**config.mk**
```make
export PLATFORM = asap7
export DESIGN_NAME = pipe_id_hazard
export DESIGN_NICKNAME = d
export VERILOG_FILES = /design/src/rtl/pipe_pkg.sv /design/src/rtl/pipe_fwd_mux.sv /design/src/rtl/pipe_id_hazard.sv
export SDC_FILE = /design/constraint.sdc
export NUM_CORES = 1
export LEC_CHECK = 0
export BUFFER_PORTS_ARGS = -buffer_cell BUFx4_ASAP7_75t_R
export CORE_ASPECT_RATIO = 0.8
export CORE_MARGIN = 1
export CORE_UTILIZATION = 46
export CORNER = WC
export DETAILED_ROUTE_END_ITERATION = 7
export GPL_TIMING_DRIVEN = 0
export PLACE_DENSITY = 0.81
export RECOVER_POWER = 100
export SLEW_MARGIN = 25
export SYNTH_ARGS = -nofsm -noshare
export SYNTH_HDL_FRONTEND = slang
export SYNTH_SLANG_ARGS = --single-unit
```
**constraint.sdc**
```tcl
# times in ps, capacitances in fF
create_clock -name in_clk -period 1230 [get_ports in_clk]
set_input_delay 61.5 -clock in_clk [delete_from_list [all_inputs] [get_ports in_clk]]
set_output_delay 61.5 -clock in_clk [all_outputs]
set_load 1 [all_outputs]
```
**src/rtl/pipe_pkg.sv**
```systemverilog
// Shared types and encodings for the ID-stage hazard/forwarding unit.
// Shadow entries mirror the destination side of in-flight instructions.
package pipe_pkg;

  localparam logic [2:0] FWD_RF  = 3'd0;
  localparam logic [2:0] FWD_EX  = 3'd1;
  localparam logic [2:0] FWD_MEM = 3'd2;
  localparam logic [2:0] FWD_WB  = 3'd3;

  localparam int REG_ZERO = 0;
  localparam int SH_AW    = 8;

  typedef struct packed {
    logic             valid;
    logic [SH_AW-1:0] waddr;
    logic             wena;
    logic             is_load;
  } shadow_t;

endpackage

```
**src/rtl/pipe_fwd_mux.sv**
```systemverilog
// Priority operand match over the shadow pipeline for one source operand.
// Youngest matching stage wins; a young load raises a hazard instead.
module pipe_fwd_mux
  import pipe_pkg::*;
#(
  parameter int XLEN      = 32,
  parameter int AW        = 5,
  parameter int FWD_DEPTH = 3,
  parameter int LOAD_LAT  = 1
) (
  input  shadow_t [FWD_DEPTH-1:0]   ent_i,
  input  logic [AW-1:0]             addr_i,
  input  logic                      rena_i,
  input  logic [XLEN-1:0]           rf_data_i,
  input  logic [FWD_DEPTH*XLEN-1:0] stage_data_i,
  output logic [2:0]                sel_o,
  output logic [XLEN-1:0]           data_o,
  output logic                      hazard_o
);

  logic [SH_AW-1:0] addr_x;
  logic             addr_nz;

  assign addr_x  = SH_AW'(addr_i);
  assign addr_nz = (addr_x != SH_AW'(REG_ZERO));

  // Walk oldest to youngest so the youngest match overwrites.
  always_comb begin
    sel_o    = FWD_RF;
    data_o   = rf_data_i;
    hazard_o = 1'b0;
    for (int k = FWD_DEPTH - 1; k >= 0; k--) begin
      if (ent_i[k].valid && ent_i[k].wena &&
          ent_i[k].waddr == addr_x &&
          addr_nz && rena_i) begin
        sel_o    = 3'(k + 1);
        data_o   = stage_data_i[k*XLEN +: XLEN];
        hazard_o = ent_i[k].is_load &&
                   ((k + 1) <= LOAD_LAT);
      end
    end
  end

endmodule

```
**src/rtl/pipe_id_hazard.sv**
```systemverilog
// ID-stage hazard unit: shadow destination pipeline, operand
// forwarding, load-use stall and saturating performance counters.
module pipe_id_hazard
  import pipe_pkg::*;
#(
  parameter int XLEN      = 32,
  parameter int AW        = 5,
  parameter int FWD_DEPTH = 3,
  parameter int LOAD_LAT  = 1,
  parameter int CNT_W     = 32
) (
  input  logic                      in_clk,
  input  logic                      in_rst,
  input  logic                      in_id_valid,
  input  logic [AW-1:0]             in_rs_addr,
  input  logic [AW-1:0]             in_rt_addr,
  input  logic                      in_rs_rena,
  input  logic                      in_rt_rena,
  input  logic [AW-1:0]             in_rd_addr,
  input  logic                      in_rd_wena,
  input  logic                      in_is_load,
  input  logic                      in_flush,
  input  logic [XLEN-1:0]           in_rf_rs_data,
  input  logic [XLEN-1:0]           in_rf_rt_data,
  input  logic [FWD_DEPTH*XLEN-1:0] in_stage_data,
  output logic [XLEN-1:0]           out_rs_data,
  output logic [XLEN-1:0]           out_rt_data,
  output logic [2:0]                out_rs_fwd_sel,
  output logic [2:0]                out_rt_fwd_sel,
  output logic                      out_stall,
  output logic [CNT_W-1:0]          out_stall_cycles,
  output logic [CNT_W-1:0]          out_fwd_count
);

  localparam logic [CNT_W-1:0] CNT_MAX = '1;

  shadow_t [FWD_DEPTH-1:0] sh_q, sh_d;
  logic [CNT_W-1:0] stall_q, stall_d;
  logic [CNT_W-1:0] fwd_q, fwd_d;
  logic haz_a, haz_b;
  logic issue, fwd_any;

  pipe_fwd_mux #(
    .XLEN(XLEN), .AW(AW),
    .FWD_DEPTH(FWD_DEPTH), .LOAD_LAT(LOAD_LAT)
  ) u_mux_a (
    .ent_i(sh_q), .addr_i(in_rs_addr),
    .rena_i(in_rs_rena), .rf_data_i(in_rf_rs_data),
    .stage_data_i(in_stage_data),
    .sel_o(out_rs_fwd_sel), .data_o(out_rs_data),
    .hazard_o(haz_a)
  );

  pipe_fwd_mux #(
    .XLEN(XLEN), .AW(AW),
    .FWD_DEPTH(FWD_DEPTH), .LOAD_LAT(LOAD_LAT)
  ) u_mux_b (
    .ent_i(sh_q), .addr_i(in_rt_addr),
    .rena_i(in_rt_rena), .rf_data_i(in_rf_rt_data),
    .stage_data_i(in_stage_data),
    .sel_o(out_rt_fwd_sel), .data_o(out_rt_data),
    .hazard_o(haz_b)
  );

  // Flush dominates a hazard: the squashed instruction needs no data.
  assign out_stall = in_id_valid & ~in_flush & (haz_a | haz_b);
  assign issue     = in_id_valid & ~out_stall & ~in_flush;
  assign fwd_any   = (out_rs_fwd_sel != FWD_RF) |
                     (out_rt_fwd_sel != FWD_RF);

  always_comb begin
    sh_d = '0;
    for (int k = 1; k < FWD_DEPTH; k++) begin
      sh_d[k] = sh_q[k-1];
    end
    if (issue) begin
      sh_d[0].valid   = 1'b1;
      sh_d[0].waddr   = SH_AW'(in_rd_addr);
      sh_d[0].wena    = in_rd_wena;
      sh_d[0].is_load = in_is_load;
    end
  end

  always_comb begin
    stall_d = stall_q;
    fwd_d   = fwd_q;
    if (out_stall && stall_q != CNT_MAX) begin
      stall_d = stall_q + 1'b1;
    end
    if (fwd_any && in_id_valid && !out_stall &&
        fwd_q != CNT_MAX) begin
      fwd_d = fwd_q + 1'b1;
    end
  end

  always_ff @(posedge in_clk) begin
    if (!in_rst) begin
      sh_q    <= '0;
      stall_q <= '0;
      fwd_q   <= '0;
    end else begin
      sh_q    <= sh_d;
      stall_q <= stall_d;
      fwd_q   <= fwd_d;
    end
  end

  assign out_stall_cycles = stall_q;
  assign out_fwd_count    = fwd_q;

endmodule

```
**asap7_excerpts/config.mk**
```make
# Excerpt of asap7/config.mk
# A value set with ?= is a default, which the design's own settings replace.
export DONT_USE_CELLS          = *x1p*_ASAP7* *xp*_ASAP7*
export DONT_USE_CELLS          += SDF* ICG*
export PLACE_DENSITY ?= 0.60
export MIN_ROUTING_LAYER       ?= M2
export MIN_CLK_ROUTING_LAYER   ?= M4
export MAX_ROUTING_LAYER       ?= M7
```
**asap7_excerpts/tech.lef**
```lef
# Excerpt of asap7/lef/asap7_tech_1x_201209.lef
LAYER M2
  TYPE ROUTING ;
  DIRECTION HORIZONTAL ;
  WIDTH 0.018 ;
  PITCH 0.045 0.036 ;
END M2
LAYER M3
  TYPE ROUTING ;
  DIRECTION VERTICAL ;
  PITCH 0.036 ;
  WIDTH 0.018 ;
END M3
LAYER M4
  TYPE ROUTING ;
  DIRECTION HORIZONTAL ;
  PITCH 0.048 ;
  WIDTH 0.024 ;
END M4
LAYER M5
  TYPE ROUTING ;
  DIRECTION VERTICAL ;
  PITCH 0.048 ;
  WIDTH 0.024 ;
END M5
LAYER M6
  TYPE ROUTING ;
  DIRECTION HORIZONTAL ;
  PITCH 0.064 ;
  WIDTH 0.032 ;
END M6
LAYER M7
  TYPE ROUTING ;
  DIRECTION VERTICAL ;
  PITCH 0.064 ;
  WIDTH 0.032 ;
  TYPE ROUTING ;
  DIRECTION VERTICAL ;
END M7
# Excerpt of asap7/lef/asap7sc7p5t_28_R_1x_220121a.lef
SITE asap7sc7p5t
  CLASS CORE ;
  SIZE 0.054 BY 0.270 ;
END asap7sc7p5t
```
**asap7_excerpts/setRC.tcl**
```tcl
# Excerpt of asap7/setRC.tcl
# kohm/um and fF/um, for estimates until the routed wires are extracted.
set_layer_rc -layer M2 -resistance 4.62311E-02 -capacitance 1.84542E-01
set_layer_rc -layer M3 -resistance 3.63251E-02 -capacitance 1.53955E-01
set_layer_rc -layer M4 -resistance 2.03083E-02 -capacitance 1.89434E-01
set_layer_rc -layer M5 -resistance 1.93005E-02 -capacitance 1.71593E-01
set_layer_rc -layer M6 -resistance 1.18619E-02 -capacitance 1.76146E-01
set_layer_rc -layer M7 -resistance 1.25311E-02 -capacitance 1.47030E-01
set_wire_rc -signal -resistance 3.23151E-02 -capacitance 1.73323E-01
set_wire_rc -clock -resistance 5.13971E-02 -capacitance 1.44549E-01
```
**asap7_excerpts/cells.lib**
```liberty
/* Parts of the Liberty data used for synthesis and timing (excerpt, values as in the source).
   Cells: for some kinds of gate, the type with the most total area after synthesis of the first
   run. It also covers part of the worst setup path after synthesis of the first run. Some of that
   path's arcs have their delay table, with only the index points near the path's slews and loads.
   Where several tables fit an arc's edges, the slowest sets its delay; tables that set no delay on
   this path are left out. All files have the units and conditions of the first. Everything else is
   left out. */
/* asap7/lib/NLDM/asap7sc7p5t_AO_RVT_SS_nldm_211120.lib.gz */
library (asap7sc7p5t_AO_RVT_SS_nldm_211120) {
  delay_model : table_lookup;
  capacitive_load_unit (1,ff);
  leakage_power_unit : "1pW";
  time_unit : "1ps";
  voltage_unit : "1V";
  input_threshold_pct_fall : 50;
  input_threshold_pct_rise : 50;
  nom_temperature : 100;
  nom_voltage : 0.63;
  output_threshold_pct_fall : 50;
  output_threshold_pct_rise : 50;
  slew_lower_threshold_pct_fall : 10;
  slew_lower_threshold_pct_rise : 10;
  slew_upper_threshold_pct_fall : 90;
  slew_upper_threshold_pct_rise : 90;
  operating_conditions (PVT_0P63V_100C) {
    process : 1;
    temperature : 100;
    voltage : 0.63;
  }
  lu_table_template (delay_template_7x7_x1) {
    variable_1 : input_net_transition;
    variable_2 : total_output_net_capacitance;
  }
  cell (AO21x1_ASAP7_75t_R) {
    area : 0.08748;
    leakage_power () {
      value : 1595.57;
    }
    pin (Y) {
      direction : output;
      function : "(A1 * A2) + (B)";
    }
    pin (A1) {
      direction : input;
      capacitance : 0.514506;
    }
    pin (A2) {
      direction : input;
      capacitance : 0.528252;
    }
    pin (B) {
      direction : input;
      capacitance : 0.529141;
    }
  }
  cell (AO21x2_ASAP7_75t_R) {
    area : 0.10206;
    pin (Y) {
      direction : output;
      function : "(A1 * A2) + (B)";
      timing () {
        related_pin : "A1";
        timing_sense : positive_unate;
        timing_type : combinational;
        cell_fall (delay_template_7x7_x1) {
          index_1 ("20, 40, 80, 160");
          index_2 ("2.88, 5.76");
          values ( \
            "46.3296, 55.0408", \
            "52.8475, 61.3008", \
            "63.6207, 72.4629", \
            "78.7103, 87.9028" \
          );
        }
      }
    }
    pin (A1) {
      direction : input;
      capacitance : 0.514953;
    }
    pin (A2) {
      direction : input;
      capacitance : 0.529686;
    }
    pin (B) {
      direction : input;
      capacitance : 0.530288;
    }
  }
}
/* asap7/lib/NLDM/asap7sc7p5t_INVBUF_RVT_SS_nldm_220122.lib.gz */
library (asap7sc7p5t_INVBUF_RVT_SS_nldm_211120) {
  lu_table_template (delay_template_7x7_x1) {
    variable_1 : input_net_transition;
    variable_2 : total_output_net_capacitance;
  }
  cell (BUFx2_ASAP7_75t_R) {
    area : 0.0729;
    pin (Y) {
      direction : output;
      function : "A";
      timing () {
        related_pin : "A";
        timing_sense : positive_unate;
        timing_type : combinational;
        cell_fall (delay_template_7x7_x1) {
          index_1 ("10, 20");
          index_2 ("2.88, 5.76, 11.52");
          values ( \
            "33.9744, 41.8852, 56.3616", \
            "37.607, 45.5072, 60.0092" \
          );
        }
      }
    }
    pin (A) {
      direction : input;
      capacitance : 0.5065;
    }
  }
}
/* asap7/lib/NLDM/asap7sc7p5t_OA_RVT_SS_nldm_211120.lib.gz */
library (asap7sc7p5t_OA_RVT_SS_nldm_211120) {
  lu_table_template (delay_template_7x7_x1) {
    variable_1 : input_net_transition;
    variable_2 : total_output_net_capacitance;
  }
  cell (OA211x2_ASAP7_75t_R) {
    area : 0.11664;
    leakage_power () {
      value : 2244.72;
    }
    pin (Y) {
      direction : output;
      function : "(A1 * B * C) + (A2 * B * C)";
      timing () {
        related_pin : "B";
        timing_sense : positive_unate;
        timing_type : combinational;
        when : "(A1 * !A2 * C)";
        cell_rise (delay_template_7x7_x1) {
          index_1 ("10, 20, 40");
          index_2 ("1.44, 2.88");
          values ( \
            "40.259, 46.7814", \
            "42.9015, 49.4173", \
            "48.0849, 54.5806" \
          );
        }
      }
    }
    pin (A1) {
      direction : input;
      capacitance : 0.452518;
    }
    pin (A2) {
      direction : input;
      capacitance : 0.481403;
    }
    pin (B) {
      direction : input;
      capacitance : 0.364942;
    }
    pin (C) {
      direction : input;
      capacitance : 0.375156;
    }
  }
}
/* asap7/lib/NLDM/asap7sc7p5t_SEQ_RVT_SS_nldm_220123.lib */
library (asap7sc7p5t_SEQ_RVT_SS_nldm_220123) {
  lu_table_template (delay_template_7x7) {
    variable_1 : input_net_transition;
    variable_2 : total_output_net_capacitance;
  }
  cell (DFFHQNx1_ASAP7_75t_R) {
    area : 0.2916;
    leakage_power () {
      value : 3148.24;
    }
    pin (QN) {
      direction : output;
      function : "IQN";
      timing () {
        related_pin : "CLK";
        timing_sense : non_unate;
        timing_type : rising_edge;
        cell_rise (delay_template_7x7) {
          index_1 ("5, 10, 20");
          index_2 ("1.44, 2.88, 5.76");
          values ( \
            "76.5347, 89.0468, 110.158", \
            "78.3365, 90.8545, 111.962", \
            "82.0118, 94.5251, 115.641" \
          );
        }
      }
    }
    pin (CLK) {
      direction : input;
      capacitance : 0.446638;
    }
    pin (D) {
      direction : input;
      capacitance : 0.524726;
    }
    ff (IQN,IQNN) {
      clocked_on : "CLK";
      next_state : "!D";
    }
  }
}
/* asap7/lib/NLDM/asap7sc7p5t_SIMPLE_RVT_SS_nldm_211120.lib.gz */
library (asap7sc7p5t_SIMPLE_RVT_SS_nldm_211120) {
  lu_table_template (delay_template_7x7_x1) {
    variable_1 : input_net_transition;
    variable_2 : total_output_net_capacitance;
  }
  cell (OR3x1_ASAP7_75t_R) {
    area : 0.08748;
    pin (Y) {
      direction : output;
      function : "(A) + (B) + (C)";
      timing () {
        related_pin : "B";
        timing_sense : positive_unate;
        timing_type : combinational;
        cell_fall (delay_template_7x7_x1) {
          index_1 ("20, 40");
          index_2 ("2.88, 5.76");
          values ( \
            "60.1678, 75.676", \
            "64.4964, 80.0209" \
          );
        }
      }
    }
    pin (A) {
      direction : input;
      capacitance : 0.549179;
    }
    pin (B) {
      direction : input;
      capacitance : 0.510903;
    }
    pin (C) {
      direction : input;
      capacitance : 0.511424;
    }
  }
  cell (XNOR2x2_ASAP7_75t_R) {
    area : 0.16038;
    pin (Y) {
      direction : output;
      function : "(A * B) + (!A * !B)";
      timing () {
        related_pin : "A";
        timing_sense : negative_unate;
        timing_type : combinational;
        when : "!B";
        cell_fall (delay_template_7x7_x1) {
          index_1 ("40, 80, 160");
          index_2 ("1.44, 2.88");
          values ( \
            "62.1239, 67.681", \
            "70.9354, 76.5282", \
            "83.8612, 89.4026" \
          );
        }
      }
    }
    pin (A) {
      direction : input;
      capacitance : 0.902191;
    }
    pin (B) {
      direction : input;
      capacitance : 0.858791;
    }
  }
}
```
Use of the excerpt's cells after synthesis of the first run
{ "synth_cell_usage": {"columns": ["cell", "count", "area_um2"], "rows": [
  ["DFFHQNx1", 86, 25.078],
  ["OA211x2", 77, 8.981],
  ["AO21x1", 101, 8.835],
  ["OR3x1", 68, 5.949],
  ["BUFx2", 63, 4.593],
  ["XNOR2x2", 25, 4.010],
  ["AO21x2", 1, 0.102],
  ["other types (26)", 440, 39.483],
  ["total", 861, 97.030]
]} }

Slew, load and delay along the worst setup path after synthesis of the first run
OpenSTA, ideal clock, no wires.
{ "synth_path_start": {"kind": "flip-flop to flip-flop", "launch_clk_at_ps": 0.0} }
{ "synth_arcs": {"columns": ["cell", "arc", "edges", "input_transition_ps", "fanout", "load_fF", "cell_delay_ps"], "rows": [
  ["DFFHQNx1", "CLK->QN", "rise->rise", 0.0, 3, 2.60, 84.8],
  ["XNOR2x2", "A->Y", "rise->fall", 55.0, 1, 0.51, 61.8],
  ["OR4x1", "B->Y", "fall->fall", 14.8, 2, 1.71, 63.5],
  ["OR3x1", "B->Y", "fall->fall", 32.7, 8, 4.02, 69.1],
  ["AO21x2", "A1->Y", "fall->fall", 50.6, 6, 3.48, 57.5],
  ["OR2x2", "A->Y", "fall->fall", 28.4, 1, 0.51, 38.1],
  ["BUFx2", "A->Y", "fall->fall", 13.1, 10, 6.39, 44.6],
  ["OR3x1", "C->Y", "fall->fall", 38.5, 3, 2.15, 59.6],
  ["OAI21x1", "A2->Y", "fall->rise", 33.5, 1, 0.36, 19.2],
  ["OA211x2", "B->Y", "rise->rise", 26.7, 1, 0.51, 40.4],
  ["BUFx2", "A->Y", "rise->rise", 16.5, 1, 0.52, 25.3]
]} }
{ "synth_path_end": {"t_arrival_ps": 563.9, "required_time_ps": 1202.4, "slack_ps": 638.5} }

==> metrics.sh, run 1 <==
WIRELENGTH_M2_UM=1110
CAP_VIOLATIONS=0
TIMING.REG2REG.SETUP_SLACK_PS=535
CTS_TREE='done'
RELSLEWSLACK=0.384
YS_FF_LATCH=86
POWER_DENSITY_mW_PER_MM2=1100
DR_WL_M4_UM=430
DESIGN_AREA_UM2=134
NUM_VIAS=9344
DIE_Y_UM=15.0
PATH_CLASS='reg -> out'
SETUP-TNS-FINAL_PS=0
CTS_MADE_BUFFERS=9
FINALHOLDVIOLATIONS=0
GRT_PASS1_VIAS=8423
CLK-INSERTION-DELAY-LATE_PS=95
DIEWIDTH_UM=18.2
MIN_DELAY_PATH_DEPTH=2
WORST_TRAN_PIN_VALUE_PS=197
FIN_NETS=1376
POSTROUTEANTENNANETS=0
DRT_ITER0_DRC=258
FMAX_MHz=1380
GRT_FIRST_PASS_WIRELENGTH_UM=4450
WIRE_PER_INST_UM=2.34
FINAL_LAYOUT_SIZE_SUFFIX_GT1_FRAC=0.567
BOUNDARYPINS=318
WL_M3_UM=1280
POST_CTS_HOLD_BUFFER_COUNT=0
TIMING.REG2REG.WORST_PATH_DEPTH=10
SETUP.WORST_PATH.END='out_rs_data[4]'
DIE_AREA_UM2=273
MIN_PATH_TYPE='in -> reg'
POST-ROUTE-DRC-COUNT=0
NUMBER_OF_GATES_RESIZED_AFTER_CTS=0
PLACEABLECOREAREA_UM2=206
REGTOREGSTARTPOINT='sh_d[15]'
POSTSYNTHAREAPERCELL_UM2=0.113
ANTENNADIODECOUNT=0
POSTSYNTHCELLCOUNT=861
DRT_PASS1_ITERATIONS=4
PORT_BUFFERS=314
AREA_OVERHEAD_OF_THE_LAYOUT_RELATIVE_TO_SYNTHESIS_PCT=38.1
TOTAL_LEAKAGE_POWER_nW=2030
STD_CELL_ROWS=47
SYNTH.LIB_CELLS_USED.DISTINCT=33
GLOBALROUTEOVERFLOWTOTAL=0
CRIT_START='sh_q[25]'
GR-USAGE-ALL-LAYERS=0.127
CTS_POST_SETUP_BUFFERS_INSERTED=0
CP-START-KIND='flop'
DETAILED_PLACE.AREA_UM2=132
SYNTH.CELL_AREA_UM2=97.0
HOLDWS_PS=8.30
SYNTHESIS.YOSYS.WARNINGS=1
GRT_START_MAX_NET_PINS=15
REGTOREGENDPOINT='out_fwd_count[11]'
CLOCK_SINKS=86
POSTROUTEWIRELENGTH_UM=3020
CLK_ROOT_BUFFER_CELL='BUFx4'
FINALCOREUTILIZATION=0.652
CLK_PIN_SLEW_PS=39
FINAL-MAX-SLEW-VIOLATION-COUNT=0
TIMING.CRITICAL_PATH.FANOUT_MAX=10
FINAL.SETUP_SKEW_PS=7.58
TIMING.CRITICAL_PATH.REQUIRED_PS=1169
SYNTH_SEQUENTIAL_AREA_RATIO=0.258
VDD_DROP_MAX_V=0.000611
REPORT.FINAL.SETUP_VIOL=0
TIMING.CRITICAL_PATH.TO_TYPE='output pin'
WORST_EP_ARRIVAL_TIME_PS=661
FILLERS=1157
VIASPERCELL=7.23
RSZ0062_AT_GRT='no'
FLOORPLAN.INITIALDENSITY=0.472
TIMING.FINAL.CRIT_PERIOD_PS=723
CLOCK_TREE.BUFFER_DEPTH=2
PERIOD_SHARE=0.588
POST-DP-HPWL_UM=2470
COUNT_OF_H_TREE_LEVELS_BUILT_DURING_CTS=3
OUTCOME='completed'
GLOBAL_PLACER_S_FINAL_WEIGHTED_CONGESTION=0.601
layout by cell type, fill, tap and decap left out, types with 5 or more instances in the layout:
cell type  instances
XOR2x2            21
AND2x2            94
AND5x1             5
BUFx4            323
DFFHQNx1          86
OR4x1             22
OR3x1             68
OA211x2           77
OR2x2             43
AO21x1           102
NOR2x1            22
XNOR2x2           25
AND4x1             6
AND3x1            68
NAND2x1           23
OAI21x1           27
BUFx2             77
OR5x1              5
OA21x2             7
INVx1             74
cell usage after synthesis:
master	n	share of area
AO21x1	101	0.091
AND2x2	94	0.085
DFFHQNx1	86	0.26
OA211x2	77	0.093
INVx1	74	0.033
OR3x1	68	0.061
AND3x1	67	0.060
BUFx2	63	0.047
OR2x2	43	0.039
OAI21x1	27	0.032
XNOR2x2	25	0.041
NAND2x1	22	0.020
NOR2x1	22	0.020
OR4x1	22	0.023
XOR2x2	21	0.035
OA21x2	7	0.0074
AND4x1	6	0.0063
AND5x1	5	0.0060
BUFx6f	5	0.0075
OR5x1	5	0.0060
NOR3x1	4	0.0066
AOI21x1	2	0.0024
BUFx3	2	0.0018
OR2x4	2	0.0024
OR4x2	2	0.0024
XNOR2x1	2	0.0036
AND3x2	1	0.0011
AND4x2	1	0.0012
AO21x2	1	0.0011
NAND2x2	1	0.0015
NAND3x1	1	0.0017
OR5x2	1	0.0014
TIELOx1	1	0.00045
report_power, final:
| group | internal [mW] | total (mW) | switching (mW) |
|---|---|---|---|
| logic | 0.0236 | 0.0356 | 0.0102 |
| clock network | 0.0241 | 0.0465 | 0.0223 |
| registers | 0.0651 | 0.0656 | 0.000331 |
| total | 0.113 | 0.148 | 0.0328 |
routing by layer:
metal,up-vias,GRT usage
M1,3628,-
M2,4756,0.299
M3,763,0.225
M4,195,0.0482
M5,2,0.0517
M6,0,0
M7,-,0
metrics by stage:
stage / power, mW / worst slack [ps] / std cells
3_3_place_gp: 0.104 / 571 / 1270
5_1_grt: 0.151 / 480 / 1292
6_report: 0.148 / 507 / 1292
3_5_place_dp: 0.104 / 568 / 1270
4_1_cts: 0.148 / 503 / 1286
2_1_floorplan: 0.0836 / 639 / 862
layout make-up:
cell class                 count  area, um^2  area share
tie                            2      0.0875    0.000653
multi-input combinational    630        63.1       0.471
inverter                      74        3.24      0.0242
tap                           94        2.74      0.0205
timing repair buffer         320        32.5       0.242
sequential                    86        25.1       0.187
clock buffer                  14        1.91      0.0143
clock inverter                 2       0.219     0.00163
buffer                        70        5.18      0.0386
cells by family (layout without fill, tap and decap cells):
group | Yosys count | count (layout) | share of synthesized area
other cells | 1 | 2 | 0.000451
flops | 86 | 86 | 0.258
xor+xnor | 48 | 48 | 0.0796
simple gates | 367 | 367 | 0.345
compound gates | 215 | 215 | 0.227
buf+inv | 144 | 480 | 0.0900
sequential cells by signal, indices dropped and copies added, names as in the netlist:
name	cells
out_fwd_count	32
sh_d	15
sh_q	7
out_stall_cycles	32
how the worst min path moves through the flow:
stage / startpoint / end / slack, ps
2_1_floorplan: in_is_load / sh_d[11] / 72
3_3_place_gp: sh_d[32] / sh_q[32] / 81
3_5_place_dp: sh_d[32] / sh_q[32] / 82
4_1_cts: in_rd_addr[2] / sh_d[15] / 1
5_1_grt: in_is_load / sh_d[11] / 1
6_report: in_is_load / sh_d[11] / 8
critical path, cell delays in order (launching register included):
cell and delay (ps):
DFFHQNx1 98, XOR2x2 61, AND5x1 87, NAND2x1 42, BUFx2 59, AND2x2 41
OR3x1 42, OA211x2 54, AO21x1 37, BUFx4 41
No activity file was read; power rests on OpenSTA's default activity.
==> run 2, diff against run 1 <==
==> constraint.sdc (replaced) <==
# times in ps, capacitances in fF
create_clock -name in_clk -period 700 [get_ports in_clk]
set_input_delay 35 -clock in_clk [delete_from_list [all_inputs] [get_ports in_clk]]
set_output_delay 35 -clock in_clk [all_outputs]
set_load 1 [all_outputs]
==> run 2 against run 1 <==
Effect of this change:
- register-to-register slack lost 500 ps
- worst setup slack lost 480 ps
- first-iteration DRC count shrank 3.9%
- largest power group unchanged
==> metrics.sh, run 2 (synthesis results as in run 1) <==
OUTCOME='completed'
FINAL.SETUP_SKEW_PS=8.01
GRT_PASS1_VIAS=8464
GLOBALROUTEOVERFLOWTOTAL=0
RSZ0062_AT_GRT='no'
MIN_DELAY_PATH_DEPTH=3
FMAX_MHz=1480
PRE_CTS_SLACK_PS=37.7
POST-DP-HPWL_UM=2470
GROUTE.LAYER.M3.USAGE=0.226
DETAILED_PLACE.AREA_UM2=132
GLOBALROUTEM2UTIL=0.299
MOST-COMMON-LAYOUT-CELLS='BUFx4 (323), AO21x1 (101), AND2x2 (94), DFFHQNx1 (86), BUFx2 (84)'
CLOCK_POWER_SHARE=0.316
GRT_UTIL_M4=0.0482
PATH_CLASS='reg -> out'
ANTENNADIODECOUNT=0
VDD_DROP_MAX_V=0.00107
DESIGN_AREA_UM2=135
TIMING.FINAL.WS_SETUP_PS=22.4
COMB_POWER_SHARE=0.239
TIMING.CRITICAL_PATH.FANOUT_MAX=10
BOUNDARYPINS=318
STD_CELL_ROWS=47
VIASPERCELL=7.21
CLOCK_TREE.BUFFER_DEPTH=2
TIMING.CRITICAL_PATH.TO_TYPE='output pin'
TIMING.REG2REG.WORST_PATH_DEPTH=10
FIN_NETS=1385
POSTROUTEANTENNANETS=0
POST-ROUTE-DRC-COUNT=0
CTS_TREE='done'
TIMING.CRITICAL_PATH.REQUIRED_PS=665
FINALHOLDVIOLATIONS=0
PERIOD_SHARE=0.968
POWER_DENSITY_mW_PER_MM2=1920
DRT_PASS1_ITERATIONS=4
CAP_VIOLATIONS=0
POWER_SWITCHING_SHARE=0.225
FINAL_LAYOUT_SIZE_SUFFIX_GT1_FRAC=0.572
DRT_ITER0_DRC=248
POST-PLACE-CELLS=1270
GLOBAL_PLACER_S_FINAL_WEIGHTED_CONGESTION=0.601
WORST_TRAN_PIN_VALUE_PS=196
DIEWIDTH_UM=18.2
DIE_Y_UM=15.0
PLACEABLECOREAREA_UM2=206
GRT_FIRST_PASS_WIRELENGTH_UM=4460
CRIT_SLOWEST_CELL='DFFHQNx1'
MOST_COMMON_CELL_AFTER_LAYOUT_FILL_AND_TAPS_ASIDE='BUFx4'
NUM_VIAS=9379
CLK-INSERTION-DELAY-LATE_PS=96
DIE_AREA_UM2=273
FINAL-MAX-SLEW-VIOLATION-COUNT=0
MIN_PATH_TYPE='in -> reg'
AREA_OVERHEAD_OF_THE_LAYOUT_RELATIVE_TO_SYNTHESIS_PCT=39.1
RELSLEWSLACK=0.387
CP_CELL_SEQUENCE='BUFx2, XNOR2x2, OR4x1, OR3x1, BUFx2, AO21x1, OA211x2, AO21x1, BUFx4'
COUNT_OF_H_TREE_LEVELS_BUILT_DURING_CTS=3
POSTROUTEWIRELENGTH_UM=3030
REPORT.FINAL.SETUP_VIOL=0
WORST_EP_ARRIVAL_TIME_PS=643
GRT_START_MAX_NET_PINS=15
GLOBAL_ROUTE_HOTTEST_LAYER='M2'
FLOORPLAN.INITIALDENSITY=0.472
SETUP-TNS-FINAL_PS=0
SEQ_POWER_SHARE=0.445
CTS_MADE_BUFFERS=9
PORT_BUFFERS=314
CELL_INTERNAL_PWR_uW=199
LARGEST_STAGE_DELAY_ON_THE_CRITICAL_PATH_PS=93
CLK_PIN_SLEW_PS=39
WIRE_PER_INST_UM=2.33
TOTAL_LEAKAGE_POWER_nW=2050
CLOCK_SINKS=86
TIMING.FINAL.CRIT_PERIOD_PS=678
HOLDWS_PS=7.70
FIN_CELLS=1301
CLK_ROOT_BUFFER_CELL='BUFx4'
CP-START-KIND='flop'
POWER.SWITCHING_uW=58.2
GR-USAGE-ALL-LAYERS=0.127
[run 2: cell types whose count changed in the layout (fill, tap and decap cells not counted)]
cell and change:
BUFx3 +1, AO21x2 +1, AND5x1 -1, BUFx2 +7, AO21x1 -1, AND5x2 +1
BUFx6f +1
[run 2: power groups by stage]
stage,logic (mW),registers [mW],clock network (mW)
after floorplan,0.0259,0.120,0
after global placement,0.0604,0.120,0
after detailed placement,0.0607,0.120,0
after CTS,0.0615,0.115,0.0827
after global routing,0.0639,0.115,0.0858
final,0.0619,0.115,0.0819
[run 2: area by class of cell]
type / instances / area, um^2
Fill cell: 1158 / 70.6
Multi-Input combinational cell: 630 / 63.3
Timing Repair Buffer: 329 / 33.1
Sequential cell: 86 / 25.1
Buffer: 70 / 5.26
Inverter: 74 / 3.24
Tap cell: 94 / 2.74
Clock buffer: 14 / 1.91
Clock inverter: 2 / 0.219
Tie cell: 2 / 0.0875
[run 2: repair_timing]
item	4_1_cts	5_1_grt
pin swaps	0	1
setup buffers	1	0
hold buffers	8	6
hold endpoints to repair	8	6
resized for setup	0	4
setup endpoints to repair	1	30
[run 2: final timing paths]
check | start | endpoint | slack [ps]
worst max-delay path | sh_q[25] | out_rt_data[26] | 22
worst min-delay path | in_is_load | sh_d[11] | 8
worst max register to register | sh_d[15] | out_fwd_count[11] | 36
worst min register to register | sh_d[32] | sh_q[32] | 79
[run 2: stage by stage]
stage                     total power [mW]  utilization
after floorplan                      0.146            -
after detailed placement             0.181        0.641
after CTS                            0.259        0.655
after global placement               0.180        0.641
after global routing                 0.265        0.656
final                                0.259        0.656
[run 2: layer usage]
metal  up-vias  routed length (um)
M2        4793                1120
M6           4                   0
M7           -                   2
M1        3646                   -
M3         741                1280
M5           6                 196
M4         189                 426
[run 2: worst max-delay path, delay by kind of cell (launching register included)]
kind,cells,cell delay (ps)
flip-flops,1,93
XOR/XNOR,1,51
buffers and inverters,3,137
AND/OR/NAND/NOR,2,139
AO/OA/AOI/OAI,3,124
==> run 3, diff against run 2 <==
--- a/config.mk
+++ b/config.mk
@@ -12,7 +12,7 @@
 export CORNER = WC
 export DETAILED_ROUTE_END_ITERATION = 7
 export GPL_TIMING_DRIVEN = 0
-export PLACE_DENSITY = 0.81
+export PLACE_DENSITY_LB_ADDON = 0.2
 export RECOVER_POWER = 100
 export SLEW_MARGIN = 25
 export SYNTH_ARGS = -nofsm -noshare
==> run 3 against run 2 <==
Effect of this change:
- worst setup slack got worse by 7.1 ps
- final cell count grew 0.15%
- global-route usage is 0.18 points lower
- combinational power about the same
- highest routed layer is now M5
- cell area about the same
- clock power down 13%
- via count shrank 1.9%
- critical path depth is the same
- non-clock buffer count grew 2
- clock-buffer cell count down 4
==> metrics.sh, run 3 (synthesis results as in run 1) <==
CLOCK_TREE.BUFFER_DEPTH=2
POWER_DENSITY_mW_PER_MM2=1840
CP_CELL_SEQUENCE='XOR2x2, AND5x1, NAND2x1, BUFx2, AND2x2, OR3x1, OA211x2, AO21x1, BUFx4'
BOUNDARYPINS=318
WORST_EP_ARRIVAL_TIME_PS=650
WIRE_PER_INST_UM=2.26
PATH_CLASS='reg -> out'
VIASPERCELL=7.06
NUM_VIAS=9205
NUMBER_OF_GATES_RESIZED_AFTER_CTS=0
REPORT.POWER.TOTAL_uW=248
GR-USAGE-ALL-LAYERS=0.125
FIN_NETS=1387
TIMING.CRITICAL_PATH.TO_TYPE='output pin'
MOST-COMMON-LAYOUT-CELLS='BUFx4 (323), AO21x1 (102), AND2x2 (94), DFFHQNx1 (86), BUFx2 (85)'
CP-START-KIND='flop'
CRIT_START='sh_q[28]'
PLACEABLECOREAREA_UM2=206
PERIOD_SHARE=0.978
GRT_START_MAX_NET_PINS=17
GLOBALROUTEOVERFLOWTOTAL=0
GRT_PASS1_VIAS=8437
TIMING.REG2REG.WORST_PATH_DEPTH=10
CLK_PIN_SLEW_PS=43
RELSLEWSLACK=0.402
TIMING.FINAL.CRIT_PERIOD_PS=685
CLOCK_SINKS=86
MIN_PATH_TYPE='in -> reg'
CRIT_SLOWEST_CELL='DFFHQNx1'
CLK-INSERTION-DELAY-LATE_PS=96
OUTCOME='completed'
DIEWIDTH_UM=18.2
MOST_COMMON_CELL_AFTER_LAYOUT_FILL_AND_TAPS_ASIDE='BUFx4'
DRT_ITER0_DRC=184
TIMING.REG2REG.SETUP_SLACK_PS=27
FINAL_LAYOUT_SIZE_SUFFIX_GT1_FRAC=0.571
CAP_VIOLATIONS=0
GRT_FIRST_PASS_WIRELENGTH_UM=4360
DETAILED_PLACE.AREA_UM2=132
RSZ0062_AT_GRT='yes'
POSTROUTEWIRELENGTH_UM=2940
FINALHOLDVIOLATIONS=0
FLOORPLAN.INITIALDENSITY=0.472
DESIGN_AREA_UM2=135
REPORT.FINAL.SETUP_VIOL=0
AREA_OVERHEAD_OF_THE_LAYOUT_RELATIVE_TO_SYNTHESIS_PCT=39.0
REGTOREGENDPOINT='out_fwd_count[11]'
GLOBAL_PLACER_S_FINAL_WEIGHTED_CONGESTION=0.624
CLK_ROOT_BUFFER_CELL='BUFx4'
PORT_BUFFERS=314
VDD_DROP_MAX_V=0.00115
STD_CELL_ROWS=47
DIE_Y_UM=15.0
CTS_MADE_BUFFERS=9
FINALCOREUTILIZATION=0.656
COUNT_OF_H_TREE_LEVELS_BUILT_DURING_CTS=3
POST-ROUTE-DRC-COUNT=0
WORST_TRAN_PIN_VALUE_PS=191
SETUP-TNS-FINAL_PS=0
DRT_PASS1_ITERATIONS=4
FINAL-MAX-SLEW-VIOLATION-COUNT=0
POST-DP-HPWL_UM=2390
FINAL.SETUP_SKEW_PS=7.67
POSTROUTEANTENNANETS=0
TIMING.CRITICAL_PATH.FANOUT_MAX=10
DIE_AREA_UM2=273
FMAX_MHz=1460
CTS_TREE='done'
TOTAL_LEAKAGE_POWER_nW=2040
REGTOREGSTARTPOINT='sh_d[17]'
LARGEST_STAGE_DELAY_ON_THE_CRITICAL_PATH_PS=95
SETUP.WORST_PATH.END='out_rs_data[3]'
ANTENNADIODECOUNT=0
TIMING.CRITICAL_PATH.REQUIRED_PS=665
run 3: how the worst min path moves through the flow:
| stage | from | end | cells past startpoint |
|---|---|---|---|
| 3_5_place_dp | sh_d[21] | sh_d[32] | 1 |
| 3_3_place_gp | sh_d[32] | sh_q[32] | 1 |
| 4_1_cts | in_rd_addr[4] | sh_d[17] | 3 |
| 6_report | in_flush | sh_d[21] | 4 |
| 2_1_floorplan | in_is_load | sh_d[11] | 1 |
| 5_1_grt | in_flush | sh_d[21] | 4 |
run 3: final cells by class:
type                            count  area (um^2)
Fill cell                        1206         70.7
Tie cell                            2       0.0875
Inverter                           74         3.24
Multi-Input combinational cell    630         63.1
Clock inverter                      6         1.01
Clock buffer                       10         1.12
Sequential cell                    86         25.1
Timing Repair Buffer              331         33.3
Tap cell                           94         2.74
Buffer                             70         5.25
run 3: metrics by stage:
stage	hold slack [ps]	setup slack, ps	instances
final	16.2	15.2	1303
after global routing	14.8	-4.42	1303
after CTS	0.0634	9.90	1297
after detailed placement	81.6	49.0	1270
after global placement	81.1	51.8	1270
after floorplan	45.9	109	862
run 3: critical path, delay by kind of cell (launching register included):
kind	cells	cell delay, ps
AOI/OAI and AO/OA	2	88
and+or+nand+nor	4	212
buffers and inverters	2	97
xor gates and xnor gates	1	59
DFF	1	95
run 3: where the power goes:
group / switching (mW) / leakage, nW / internal (mW)
registers: 0.000557 / 217 / 0.114
logic: 0.0179 / 1790 / 0.0420
clock network: 0.0438 / 29.8 / 0.0276
total: 0.0622 / 2040 / 0.184
run 3: per-layer routing:
layer,global-route usage,vias up,routed length (um)
M4,0.0473,209,399
M2,0.304,4588,1130
M7,0,-,0
M6,0,0,0
M5,0.0514,0,203
M1,-,3649,-
M3,0.215,759,1210
run 3: timing repair:
item,4_1_cts,5_1_grt
endpoints found under the setup margin,0,30
hold buffers,11,4
setup buffers,0,2
hold endpoints to repair,8,4
